$ cat src/rtl/mem_arbiter_pkg.sv
// Shared definitions for the instruction/data memory arbiter.
// Holds the arbiter state encoding and the default starvation limit.
package mem_arbiter_pkg;

  typedef enum logic [1:0] {
    IDLE    = 2'd0,
    IF_PEND = 2'd1,
    D_PEND  = 2'd2
  } arb_state_t;

  localparam int STARVE_MAX_DEF = 3;

endpackage

$ cat src/rtl/mem_arbiter_addr_check.sv
// Byte address to RAM word index, flagging misaligned
// or out-of-range addresses.
module arb_addr_check #(
  parameter int ADDR_W = 10
) (
  input  logic [31:0]       addr,
  output logic [ADDR_W-1:0] idx,
  output logic              err
);

  assign idx = addr[ADDR_W+1:2];
  assign err = (addr[1:0] != 2'b00) ||
               (addr[31:ADDR_W+2] != '0);

endmodule

$ cat src/rtl/mem_arbiter.sv
// Fetch/data arbiter in front of a single-port RAM with
// one-cycle read latency and starvation relief for fetch.
module mem_arbiter
  import mem_arbiter_pkg::*;
#(
  parameter int ADDR_W     = 10,
  parameter int STARVE_MAX = STARVE_MAX_DEF
) (
  input  logic              clock,
  input  logic              reset,
  input  logic              if_req,
  input  logic [31:0]       if_addr,
  output logic              if_ready,
  output logic [31:0]       if_rdata,
  input  logic              d_req,
  input  logic              d_we,
  input  logic [31:0]       d_addr,
  input  logic [31:0]       d_wdata,
  output logic              d_ready,
  output logic [31:0]       d_rdata,
  output logic [ADDR_W-1:0] ram_addr,
  output logic              ram_we,
  output logic              ram_re,
  output logic [31:0]       ram_wdata,
  input  logic [31:0]       ram_rdata,
  output logic              if_stall,
  output logic              d_stall,
  output logic              addr_err
);

  localparam int SW = (STARVE_MAX < 1) ? 1 :
                      $clog2(STARVE_MAX + 1);
  localparam logic [SW-1:0] SMAX = SW'(STARVE_MAX);

  arb_state_t        state, state_nx;
  logic [SW-1:0]     starve_cnt, starve_nx;
  logic              gnt_if, gnt_d;
  logic              pend_we, pend_err;
  logic [ADDR_W-1:0] if_idx, d_idx;
  logic              if_err, d_err;

  arb_addr_check #(.ADDR_W(ADDR_W)) u_if_chk (
    .addr (if_addr),
    .idx  (if_idx),
    .err  (if_err)
  );

  arb_addr_check #(.ADDR_W(ADDR_W)) u_d_chk (
    .addr (d_addr),
    .idx  (d_idx),
    .err  (d_err)
  );

  always_ff @(posedge clock) begin
    if (!reset) begin
      state      <= IDLE;
      starve_cnt <= '0;
      pend_we    <= 1'b0;
      pend_err   <= 1'b0;
    end else begin
      state      <= state_nx;
      starve_cnt <= starve_nx;
      if (gnt_d) begin
        pend_we  <= d_we;
        pend_err <= d_err;
      end else if (gnt_if) begin
        pend_we  <= 1'b0;
        pend_err <= if_err;
      end
    end
  end

  always_comb begin
    gnt_if    = 1'b0;
    gnt_d     = 1'b0;
    state_nx  = IDLE;
    starve_nx = starve_cnt;
    unique case (state)
      IDLE: begin
        if (d_req && !(if_req && starve_cnt == SMAX))
          gnt_d = 1'b1;
        else if (if_req)
          gnt_if = 1'b1;
      end
      IF_PEND: gnt_d  = d_req;
      D_PEND:  gnt_if = if_req;
      default: ;
    endcase
    if (gnt_d)
      state_nx = D_PEND;
    else if (gnt_if)
      state_nx = IF_PEND;
    // Only IDLE conflicts lost by fetch count toward starvation
    if (gnt_if)
      starve_nx = '0;
    else if (gnt_d && state == IDLE && if_req &&
             starve_cnt != SMAX)
      starve_nx = starve_cnt + SW'(1);
  end

  always_comb begin
    if_ready  = 1'b0;
    if_rdata  = '0;
    d_ready   = 1'b0;
    d_rdata   = '0;
    addr_err  = 1'b0;
    ram_addr  = '0;
    ram_we    = 1'b0;
    ram_re    = 1'b0;
    ram_wdata = '0;
    if (reset) begin
      if (gnt_d) begin
        ram_addr  = d_idx;
        ram_we    = d_we;
        ram_re    = !d_we;
        ram_wdata = d_wdata;
      end else if (gnt_if) begin
        ram_addr  = if_idx;
        ram_re    = 1'b1;
      end
      if (state == IF_PEND) begin
        if_ready = 1'b1;
        if_rdata = ram_rdata;
        addr_err = pend_err;
      end
      if (state == D_PEND) begin
        d_ready  = 1'b1;
        d_rdata  = pend_we ? '0 : ram_rdata;
        addr_err = pend_err;
      end
    end
  end

  assign if_stall = if_req && !if_ready;
  assign d_stall  = d_req && !d_ready;

endmodule
$ cat config.mk
export PLATFORM = asap7
export DESIGN_NAME = mem_arbiter
export DESIGN_NICKNAME = d
export VERILOG_FILES = /design/src/rtl/mem_arbiter_pkg.sv /design/src/rtl/mem_arbiter_addr_check.sv /design/src/rtl/mem_arbiter.sv
export SDC_FILE = /design/constraint.sdc
export NUM_CORES = 1
export LEC_CHECK = 0
export BUFFER_PORTS_ARGS = -buffer_cell BUFx4_ASAP7_75t_R
export CAP_MARGIN = 20
export CELL_PAD_IN_SITES_DETAIL_PLACEMENT = 0
export CELL_PAD_IN_SITES_GLOBAL_PLACEMENT = 2
export CORE_MARGIN = 3
export CORE_UTILIZATION = 12
export CORNER = TC
export DETAILED_ROUTE_END_ITERATION = 12
export PLACE_DENSITY = 0.83
export REMOVE_ABC_BUFFERS = 1
export SYNTH_ARGS = -nofsm -noshare
export SYNTH_HDL_FRONTEND = slang
export SYNTH_SLANG_ARGS = --single-unit
$ cat constraint.sdc
# times in ps, capacitances in fF
create_clock -name clock -period 700 [get_ports clock]
set_input_delay 140 -clock clock [delete_from_list [all_inputs] [get_ports clock]]
set_output_delay 140 -clock clock [all_outputs]
set_load 10 [all_outputs]
-- Word-level counts from Yosys, hierarchy flattened
Index checks and enable logic that the tools add are counted.
- bits in registers: 6
- latch bits: 0
- bits in writable memories: 0
- bits in read-only memories: 0
- input bits: 133
- output and inout bits: 113
- logic and storage cells: 65
- memories: 0
- add/sub/neg operators: 1
- multiply operators: 0
- divide/modulo/power cells: 0
- order comparisons: 0
- equality and inequality tests: 4
- shifts and indexed selects: 0
- muxes and demuxes: 33
- bitwise logic cells: 1
- reduce and logical (&&, ||, !) cells: 21
- operators by type and width (cell ; number):
    2-to-1 mux 32 bit ; 7
    nonzero test 20 bit ; 2
    2-to-1 mux 10 bit ; 3
    2-to-1 mux 1 bit ; 20
    logical AND 1 bit ; 7
    nonzero test 2 bit ; 3
    == test 2 bit, second input constant ; 2
    logical NOT 1 bit ; 4
    one-hot mux 1 bit (2 select lines) ; 2
    OR reduction 2 bit ; 2
    adder 2 x 1 -> 2 bit, second input constant ; 1
    == test 2 x 1 -> 1 bit, second input constant ; 1
    logical NOT 2 bit ; 1
    logical OR 1 bit ; 2
    2-to-1 mux 2 bit ; 1
    != test 2 bit, second input constant ; 1
    NOT 1 bit ; 1

-- Longest topological paths before layout
Gate-level depths: netlist of the first run.
- depth in word-level cells: 9
- gate-level depth with buffers: 5

-- Hierarchy
From an unflattened synthesis of the first run, not the netlist that was laid out.
- cells, all modules: 234
- area, all modules: 24.757 um2
- modules (own cells, without submodules) (module ; times used ; cells an instance ; area an instance (um2) ; seq. area each (um2)):
    mem_arbiter ; 1 ; 200 ; 21.870 ; 1.750
    arb_addr_check ; 2 ; 17 ; 1.443 ; 0.000

-- Worst setup path before layout of the first run
Ideal clock, no wire load.
- path type: input to output
- start point: input port reset
- end point: output port d_rdata[24]
- arrival: 310.4 ps
- setup slack: 249.6 ps
- stages on the path: 4
- path through: AND3x1 -> BUFx2 -> BUFx2 -> AND3x1
- longest elaborated chain between the ends: 1
- RTL lines (element ; RTL line ; source):
    start: declaration ; mem_arbiter.sv:10 ; input logic reset,
    2-to-1 mux 32 bit ; mem_arbiter.sv:111 ; if (reset) begin
    end: declaration ; mem_arbiter.sv:20 ; output logic [31:0] d_rdata,
Every way passes these cells.

-- Worst setup path in the final report of the first run
- start point: input port if_req
- end point: output port ram_re
- longest elaborated chain between the ends: 8
- RTL lines (element ; RTL line ; source):
    start: declaration ; mem_arbiter.sv:11 ; input logic if_req,
    logical AND 1 bit ; mem_arbiter.sv:80 ; if (d_req && !(if_req && starve_cnt == SMAX))
    logical NOT 1 bit ; mem_arbiter.sv:80 ;
    logical AND 1 bit ; mem_arbiter.sv:80 ;
    2-to-1 mux 1 bit ; mem_arbiter.sv:80 ;
    one-hot mux 1 bit (2 select lines) ; mem_arbiter.sv:78 ; unique case (state)
    2-to-1 mux 1 bit ; mem_arbiter.sv:117 ; end else if (gnt_if) begin
    2-to-1 mux 1 bit (*) ; mem_arbiter.sv:112 ; if (gnt_d) begin
    2-to-1 mux 1 bit (*) ; mem_arbiter.sv:111 ;
    end: declaration ; mem_arbiter.sv:23 ; output logic ram_re,
Mark *: on every way between the ends. The rest lies on a longest branch, timed or not.

==> impl_results.md, run 1 <==
* Core area at 139 um^2
* Yosys reg bits at 6
* H-tree Lvls at 1
* Total Power at 0.0923 mW
* Tot GR Track Use at 5.20%
* TritonCTS Buffers at 3
* Clk sinks at 6
* Number of DRC markers in iteration 0 at 93
* CP Max Fanout at 46
* Fin nets at 545
* M4 wire len at 540 um
* Die H at 18.0 um
* Clock Tree Root: BUFx4
* M3 wire length at 374 um
* Setup Skew at 0.984 ps
* DRC at 0
* RSZ-0062 raised after global routing: false
* Vias in the first global route at 2,826
* Maxcap violations at 0
* Final setup viols at 0
* Leakage at 53.9 nW
* Die footprint at 324 um^2
* Synth async-reset ratio at 0%
* Avg WL per Cell at 3.00 um
* Worst Tran Pin Value at 232 ps
* Vias at 2,819
* Synth Cell Area at 17.3 um^2
* Post-layout util at 31.6%
* Status: finished clean
* Post-cts resize count at 0
* Peak VDD IR at 0.401 mV
* Critical Path RT at 560 ps
* Largest net degree at the start of global routing at 51
* # diodes at 0
* Pwr Density at 2110 nW/um^2
* Post-CTS Setup Bufs at 0
* Main flop type after synthesis: DFFHQNx1
* Crit path kind: in2out
* Final Hold Fails at 0
* Drt pass-1 iters at 4
* Clock-pin slew on the worst setup and hold paths at 11 ps
* Critical Path Source Type: primary input
* Endpoint class of the critical path: primary output
* F_max at 1900 MHz
* Worst Hold Slack at 65.1 ps
* Share of layout cells above drive strength 1 at 70.7%
* Initial Utilization at 12.5%
* Number of cells produced by synthesis at 181
* Slew HR at 27.5%
* Row cnt at 43
* Wirelength, routed at 1490 um
* Crit path arrival time at 385 ps
* I/O pin cnt at 246
* Hold Path Class: reg2reg
* DRT antenna net count at 0
* Number of port buffers at 245
* First-pass GRT wire length at 1970 um
* Final slew viol count at 0
* Synth Area per Inst at 0.0955 um^2
* CTS tree: built
* Setup TNS at 0 ps
* Final GP Congestion at 0.570
* Hold Buf Count CTS at 0
* Congestion Overflow GR at 0
* Horiz. Die Dim at 18.0 um
* DRT M2 WL at 391 um
* Latest clock arrival within the worst-skew pair at 45 ps
* DP HPWL at 1370 um
* Seq/Total Area, Yosys at 10.1%
* Post-synth cell types at 19
* Area growth from synthesis to final layout at 153%
* Min cycle time layout at 525 ps
* Period utilisation layout at 75.0%
* Synthesis Warnings at 1
* Clock tree buffer depth at 2
* Filler cell count at 681
* Vias per cell at 5.68
==> worst paths after layout <==
| check | startpoint | end | slack, ps | depth (start not counted) |
|---|---|---|---|---|
| setup reg to reg | state[0] | pend_err | 445 | 4 |
| hold reg to reg | starve_cnt[1] | starve_cnt[1] | 65 | 2 |
| hold / removal | starve_cnt[1] | starve_cnt[1] | 65 | 2 |
| setup / recovery | if_req | ram_re | 175 | 6 |
==> worst max-delay path, stage by stage <==
cell and delay (ps):
BUFx4 24, NAND2x1 20, OA21x2 82, NAND2x1 28, OA211x2 45, BUFx4 37
==> synthesized netlist by cell type, types with 2 or more instances <==
master	number	share of area [%]
OR5x1	4	2.7
NOR2x1	4	2.0
DFFHQNx1	6	10
AND2x2	35	18
AO32x1	11	7.4
BUFx2	19	8.0
BUFx3	2	1.0
OR4x1	7	4.1
OA21x2	2	1.2
OR3x1	5	2.5
AND3x1	70	35
NAND2x1	4	2.0
INVx1	6	1.5
==> metrics by stage <==
step,instance area [um^2],std cells,setup slack [ps]
detailed placement,43.4,493,174
global placement,43.4,493,173
global route,43.7,496,164
finish,43.7,496,175
CTS,43.7,496,173
floorplan,15.7,160,178
==> cells by family after synthesis <==
| logic type | Yosys count | share of synthesized area, % |
|---|---|---|
| simple gates | 131 | 68.0 |
| compound gates | 16 | 10.5 |
| buf+inv | 27 | 10.5 |
| flops | 6 | 10.1 |
| xor+xnor | 1 | 0.927 |
==> cells in the final DEF, fill, tap and decap left out <==
| cell type | n |
|---|---|
| NAND2x1 | 4 |
| AOI21x1 | 1 |
| OA21x2 | 2 |
| OR4x1 | 7 |
| OR3x1 | 5 |
| AO32x1 | 11 |
| OR2x2 | 1 |
| BUFx3 | 2 |
| NOR2x1 | 4 |
| NOR3x1 | 1 |
| BUFx4 | 248 |
| OA211x2 | 1 |
| INVx1 | 6 |
| AO21x1 | 1 |
| XNOR2x2 | 1 |
| OR5x1 | 4 |
| DFFHQNx1 | 6 |
| AND3x1 | 70 |
| AND2x2 | 35 |
==> layout make-up <==
type	count	area, um^2	share of cell area (%)
clock buffers	3	0.306	0.700
inverters	6	0.262	0.600
multi-input cells	148	13.7	31.4
flip-flops and latches	6	1.75	4.00
well taps	86	2.51	5.74
repair buffers	247	25.2	57.6
==> registers in the layout, indices dropped and copies added (netlist names) <==
register	count
starve_cnt	2
state	2
pend_err	1
pend_we	1
==> report_power, final <==
group / total, mW / switching [mW] / internal (mW)
clock: 0.0110 / 0.00333 / 0.00762
combinational: 0.0689 / 0.0365 / 0.0324
sequential: 0.0125 / 0.00133 / 0.0111
total: 0.0923 / 0.0411 / 0.0511
==> layer usage <==
layer	part of all wire [%]	global-route usage (%)	vias to the layer above
M3	25	5.70	330
M6	0	0	0
M1	-	-	1115
M4	36	9.61	91
M2	26	7.85	1283
M7	0	0	-
M5	12	3.97	0
Note: power is estimated with default switching activity, not from simulation.
==> run 2, diff against run 1 <==
Settings changed: ABC_AREA from default to 1, CORE_UTILIZATION 12 to 14, PLACE_DENSITY 0.83 to 0.81.
Clock period 700 ps to 519 ps, I/O delays scaled along.
==> run 2 against run 1 <==
Power up 41%. Clock-buffer cell count unchanged. Worst setup slack worse by 120 ps. Hold slack worse by 9.5 ps. Via count down 1.2%. Non-clock buffer count up 2. Routed wire length down 1.3%. Critical path type unchanged. Largest cell class unchanged.
==> impl_results.md, run 2 <==
* Synth top area share at 26.3% (was 35.4%)
* Synth Cell Area at 21.6 um^2 (was 17.3 um^2)
* Crit path arrival time at 359 ps (was 385 ps)
* Most numerous cell in the Yosys netlist: AND2x2 (was AND3x1)
* Avg WL per Cell at 2.65 um (was 3.00 um)
* Seq/Total Area, Yosys at 8.10% (was 10.1%)
* Commonest cells in the netlist: AND2x2 (65), AND3x1 (35), NOR2x1 (30) (was AND3x1 (70), AND2x2 (35), BUFx2 (19))
* Post-CTS Setup Bufs at 0 (unchanged)
* Number of port buffers at 245 (unchanged)
* First-pass GRT wire length at 2010 um (was 1970 um)
* Maxcap violations at 0 (unchanged)
* Slew HR at 28.0% (was 27.5%)
* Leakage at 59.2 nW (was 53.9 nW)
* Core area at 150 um^2 (was 139 um^2)
* Most common cell after layout, fill and taps aside: BUFx4 (unchanged)
* Synth Area per Inst at 0.0951 um^2 (was 0.0955 um^2)
* Final setup viols at 0 (unchanged)
* Vias per cell at 5.04 (was 5.68)
* Peak VDD IR at 0.576 mV (was 0.401 mV)
* Share of layout cells above drive strength 1 at 72.1% (was 70.7%)
* Net Sw Frac at 45.6% (was 44.6%)
* Clk sinks at 6 (unchanged)
* # diodes at 0 (unchanged)
* Pwr Density at 2690 nW/um^2 (was 2110 nW/um^2)
* Sw Pwr at 0.0593 mW (was 0.0411 mW)
* Number of cells produced by synthesis at 227 (was 181)
* Clock Tree Root: BUFx4 (unchanged)
* TritonCTS Buffers at 3 (unchanged)
* Period utilisation layout at 89.1%
* Congestion Overflow GR at 0 (unchanged)
* Number of DRC markers in iteration 0 at 50 (was 93)
* Tot GR Track Use at 5.01% (was 5.20%)
* DP HPWL at 1390 um (was 1370 um)
* Post-cts resize count at 0 (unchanged)
* Clock-pin slew on the worst setup and hold paths at 11 ps (about the same)
* Area growth from synthesis to final layout at 124% (was 153%)
* Die footprint at 339 um^2 (was 324 um^2)
* Clock tree buffer depth at 2 (unchanged)
* Fin nets at 598 (was 545)
* Crit path kind: in2out (unchanged)
* P_int at 0.0706 mW (was 0.0511 mW)
* Commonest cells after routing, fill and taps aside: BUFx4 (248), AND2x2 (65), AND3x1 (35), NOR2x1 (30), INVx1 (22) (was BUFx4 (248), AND3x1 (70), AND2x2 (35), AO32x1 (11), OR4x1 (7))
* Main flop type after synthesis: DFFHQNx1 (unchanged)
* Critical Path RT at 415 ps (was 560 ps)
* CP Max Fanout at 21 (was 46)
* Top cells by area, synth: AND2x2 (26%), AND3x1 (14%), NOR2x1 (12%), DFFHQNx1 (8.1%), OAI21x1 (7.0%) (was AND3x1 (35%), AND2x2 (18%), DFFHQNx1 (10%), BUFx2 (8.0%), AO32x1 (7.4%))
* Status: finished clean (unchanged)
* Synth async-reset ratio at 0% (unchanged)
* Final GP Congestion at 0.551 (was 0.570)
* Clock power share at 11.6% (was 11.9%)
* RSZ-0062 raised after global routing: false (unchanged)
* Drt pass-1 iters at 4 (unchanged)
* Yosys reg bits at 6 (unchanged)
* Die H at 18.4 um (was 18.0 um)
* Hold Path Class: reg2reg (unchanged)
* Vias at 2,785 (was 2,819)
* Final std cells w/o fill at 553 (was 496)
* DRT antenna net count at 0 (unchanged)
* Setup TNS at 0 ps (unchanged)
* Setup Skew at 1.05 ps (was 0.984 ps)
* Vias in the first global route at 2,972 (was 2,826)
* CTS tree: built (unchanged)
* Placed cells at 550 (was 493)
* H-tree Lvls at 1 (unchanged)
* DRC at 0 (unchanged)
* Worst Tran Pin Value at 231 ps (was 232 ps)
* Endpoint class of the critical path: primary output (unchanged)
* Synthesis Warnings at 1 (unchanged)
* Wirelength, routed at 1470 um (was 1490 um)
* Filler cell count at 728 (was 681)
* Comb power frac at 75.6% (was 74.6%)
* Row cnt at 45 (was 43)
* Seq pwr share at 12.8% (was 13.5%)
* Horiz. Die Dim at 18.4 um (was 18.0 um)
* Critical Path Source Type: primary input (unchanged)
* Final slew viol count at 0 (unchanged)
* Most area-hungry cell type in the Yosys netlist: AND2x2 (was AND3x1)
* Final Hold Fails at 0 (unchanged)
* Largest net degree at the start of global routing at 36 (was 51)
* F_max at 2160 MHz
* Hold Buf Count CTS at 0 (unchanged)
* Leading registers by flop count: starve_cnt (2), state (2) (unchanged)
* Min cycle time layout at 462 ps
* Initial Utilization at 14.4% (was 12.5%)
* Post-synth cell types at 24 (was 19)
* Latest clock arrival within the worst-skew pair at 45 ps (about the same)
* I/O pin cnt at 246 (unchanged)
==> run 2: cell count changes in the layout (fill, tap and decap cells not counted), moves of 12 or more <==
cell	delta
INVx1	+16
NAND2x1	+12
AND2x2	+30
OAI21x1	+13
NOR2x1	+26
AND3x1	-35
==> run 2: per-layer routing <==
metal / routed length, um / global-route usage [%] / part of all wire (%)
M5: 163 / 3.34 / 11
M2: 407 / 7.56 / 28
M6: 0 / 0 / 0
M4: 498 / 8.75 / 34
M3: 399 / 6.28 / 27
M7: 0 / 0 / 0
==> run 2: power groups by stage <==
stage	clock network, mW	logic, mW	registers [mW]
finish	0.0151	0.0983	0.0167
global route	0.0162	0.102	0.0168
CTS	0.0156	0.0993	0.0167
detailed placement	0	0.0993	0.0170
global placement	0	0.0988	0.0171
floorplan	0	0.0513	0.0167
==> run 2: final cells by class <==
type | instances | area [um^2] | area share (%)
Timing Repair Buffer | 249 | 25.4 | 52.5
Multi-Input combinational cell | 181 | 17.2 | 35.6
Tap cell | 90 | 2.62 | 5.42
Sequential cell | 6 | 1.75 | 3.62
Inverter | 24 | 1.08 | 2.23
Clock buffer | 3 | 0.306 | 0.633
==> run 2: logic make-up (layout without fill, tap and decap cells) <==
group	count (synthesis)	in the layout	share of synthesized area (%)
AO/OA/AOI/OAI	20	20	10.4
buffers and inverters	40	276	12.2
XOR/XNOR	1	1	0.743
flip-flops	6	6	8.10
AND/OR/NAND/NOR	160	160	68.6
==> run 2: path summary, 6_finish.rpt <==
kind            startpoint            end  slack [ps]  depth (start not counted)
min          starve_cnt[1]  starve_cnt[1]          56                          1
min reg2reg  starve_cnt[1]  starve_cnt[1]          56                          1
max                 if_req    ram_addr[8]          57                          9
max reg2reg       state[1]       state[1]         282                          5
==> run 2: worst max-delay path, cell delays in order <==
cell and delay [ps]:
BUFx4 21, AND2x4 21, INVx2 10, OAI21x1 30, NOR2x2 47, BUFx6f 44
NAND2x2 16, OAI21x1 11, BUFx4 41
==> run 2: through the flow <==
step / hold slack (ps) / util (%) / worst slack [ps] / power [mW] / area [um^2]
final: 55.6 / 32.2 / 56.5 / 0.130 / 48.4
after global routing: 57.1 / 32.2 / 44.9 / 0.135 / 48.4
after CTS: 56.4 / 32.2 / 57.5 / 0.132 / 48.4
after detailed placement: 55.9 / 32.0 / 57.6 / 0.116 / 48.1
after global placement: 56.1 / 32.0 / 61.9 / 0.116 / 48.1
after floorplan: 54.1 / - / 62.8 / 0.0680 / 20.0
==> run 3, diff against run 2 <==
Settings changed: CORE_ASPECT_RATIO from default to 1.25.
Clock period 519 ps to 440 ps, I/O delays scaled along.
==> run 3 against run 2 <==
Sequential power is 10% higher. Routed wire length grew 0.20%. Final area is 0.72% higher. Non-clock buffer count stayed put. Die area increased by 0.28%. First-iteration DRC count increased by 20%. Critical path type is now reg2out. Largest cell class unchanged. Highest routed layer unchanged.
==> impl_results.md, run 3 (synthesis gave the netlist of run 2 again) <==
* Status: finished clean (unchanged)
* Avg WL per Cell at 2.61 um (was 2.65 um)
* Maxcap violations at 0 (unchanged)
* R2R setup slack at 210 ps (was 282 ps)
* Clk sinks at 6 (unchanged)
* Latest clock arrival within the worst-skew pair at 45 ps (about the same)
* DRC at 0 (unchanged)
* Slew HR at 58.8% (was 28.0%)
* First-pass GRT wire length at 2020 um (was 2010 um)
* Hold Path Class: reg2reg (unchanged)
* Worst R2R Path Depth at 6 (was 5)
* Congestion Overflow GR at 0 (unchanged)
* Hold Buf Count CTS at 0 (unchanged)
* Horiz. Die Dim at 17.1 um (was 18.4 um)
* Worst Hold Slack at 56.2 ps (was 55.6 ps)
* Wirelength, routed at 1470 um (about the same)
* Fin nets at 598 (unchanged)
* Final Hold Fails at 0 (unchanged)
* Post-cts resize count at 0 (unchanged)
* Initial Utilization at 14.4% (about the same)
* Clock tree buffer depth at 2 (unchanged)
* Share of layout cells above drive strength 1 at 72.1% (unchanged)
* Number of DRC markers in iteration 0 at 60 (was 50)
* Setup TNS at 0 ps (unchanged)
* Peak VDD IR at 1.02 mV (was 0.576 mV)
* Period utilisation layout at 91.8%
* # diodes at 0 (unchanged)
* Crit path kind: reg2out (was in2out)
* DRT M2 WL at 415 um (was 407 um)
* Crit path arrival time at 316 ps (was 359 ps)
* R2r startpoint: state[1] (unchanged)
* DP Area at 48.4 um^2 (was 48.1 um^2)
* Endpoint class of the critical path: primary output (unchanged)
* RSZ-0062 raised after global routing: false (unchanged)
* Pwr Density at 3150 nW/um^2 (was 2690 nW/um^2)
* Row cnt at 50 (was 45)
* Commonest cells after routing, fill and taps aside: BUFx4 (248), AND2x2 (65), AND3x1 (35), NOR2x1 (30), INVx1 (22) (unchanged)
* Vias in the first global route at 2,900 (was 2,972)
* Setup Skew at 1.23 ps (was 1.05 ps)
* Die H at 19.9 um (was 18.4 um)
* Worst Tran Pin Value at 132 ps (was 231 ps)
* I/O pin cnt at 246 (unchanged)
* Final instance area at 48.7 um^2 (was 48.4 um^2)
* DRT antenna net count at 0 (unchanged)
* Critical Path RT at 352 ps (was 415 ps)
* Hold path cells at 1 (unchanged)
* Drt pass-1 iters at 3 (was 4)
* CTS tree: built (unchanged)
* Leading registers by flop count: starve_cnt (2), state (2) (unchanged)
* Filler cell count at 730 (was 728)
* M3 wire length at 395 um (was 399 um)
* Vias at 2,804 (was 2,785)
* Largest net degree at the start of global routing at 44 (was 36)
* Launch point of the worst hold path: starve_cnt[1] (unchanged)
* Worst hold endpoint: starve_cnt[1] (unchanged)
* DP HPWL at 1390 um (about the same)
* F_max at 2480 MHz
* Tot GR Track Use at 4.99% (was 5.01%)
* Die footprint at 340 um^2 (was 339 um^2)
* Min cycle time layout at 404 ps
* H-tree Lvls at 1 (unchanged)
* Final slew viol count at 0 (unchanged)
* TritonCTS Buffers at 3 (unchanged)
* Final setup viols at 0 (unchanged)
* Leakage at 59.4 nW (was 59.2 nW)
* Final GP Congestion at 0.558 (was 0.551)
* Clock Tree Root: BUFx4 (unchanged)
* Critical path origin: state[1] (was if_req)
* Most common cell after layout, fill and taps aside: BUFx4 (unchanged)
* Number of port buffers at 245 (unchanged)
* Area growth from synthesis to final layout at 126% (was 124%)
* M4 wire len at 468 um (was 498 um)
* CP Max Fanout at 11 (was 21)
* Clock-pin slew on the worst setup and hold paths at 12 ps (was 11 ps)
* Vias per cell at 4.98 (was 5.04)
* Critical Path Source Type: flop (was primary input)
* Core area at 149 um^2 (was 150 um^2)
* Critical R2R Capture: state[0] (was state[1])
* Post-CTS Setup Bufs at 0 (unchanged)
==> run 3: changes by cell type in the layout (fill, tap and decap cells not counted) <==
cell	delta
BUFx6f	-1
BUFx10	+1
==> run 3: metal layers <==
metal	vias to the layer above	track usage (%)	part of all wire (%)
M1	1172	-	-
M2	1246	7.71	28
M3	287	6.07	27
M4	99	8.40	32
M5	0	3.60	13
M6	0	0	0
M7	-	0	0
==> run 3: worst max path at each step <==
stage	endpoint	cells after the start
finish	ram_addr[7]	7
global route	ram_addr[7]	7
CTS	ram_addr[7]	7
detailed placement	ram_addr[7]	8
global placement	ram_addr[6]	8
floorplan	d_stall	2
==> run 3: critical path, stage by stage (launching register included) <==
cell,delay (ps)
DFFHQNx1,64
NAND2x2,17
INVx2,15
AO21x1,31
INVx1,14
NAND2x1,59
OAI21x1,22
BUFx4,42
==> run 3: area by class of cell <==
type,instances,area (um^2),share of cell area [%]
flip-flops and latches,6,1.75,3.59
clock buffers,3,0.306,0.628
well taps,100,2.92,5.98
multi-input cells,181,17.2,35.3
inverters,24,1.08,2.21
repair buffers,249,25.5,52.3
==> run 3: stage by stage <==
step	worst slack (ps)	power, mW	utilization [%]	instances
6_report	36.2	0.153	32.6	563
5_1_grt	16.5	0.159	32.6	563
4_1_cts	29.0	0.155	32.6	563
3_5_place_dp	32.5	0.137	32.4	560
3_3_place_gp	34.9	0.137	32.4	560
2_1_floorplan	15.4	0.0802	-	211
==> run 3: power by group <==
part	internal [mW]	switching, mW
Sequential	0.0175	0.000859
Clock	0.0121	0.00577
Combinational	0.0538	0.0632
Total	0.0835	0.0699
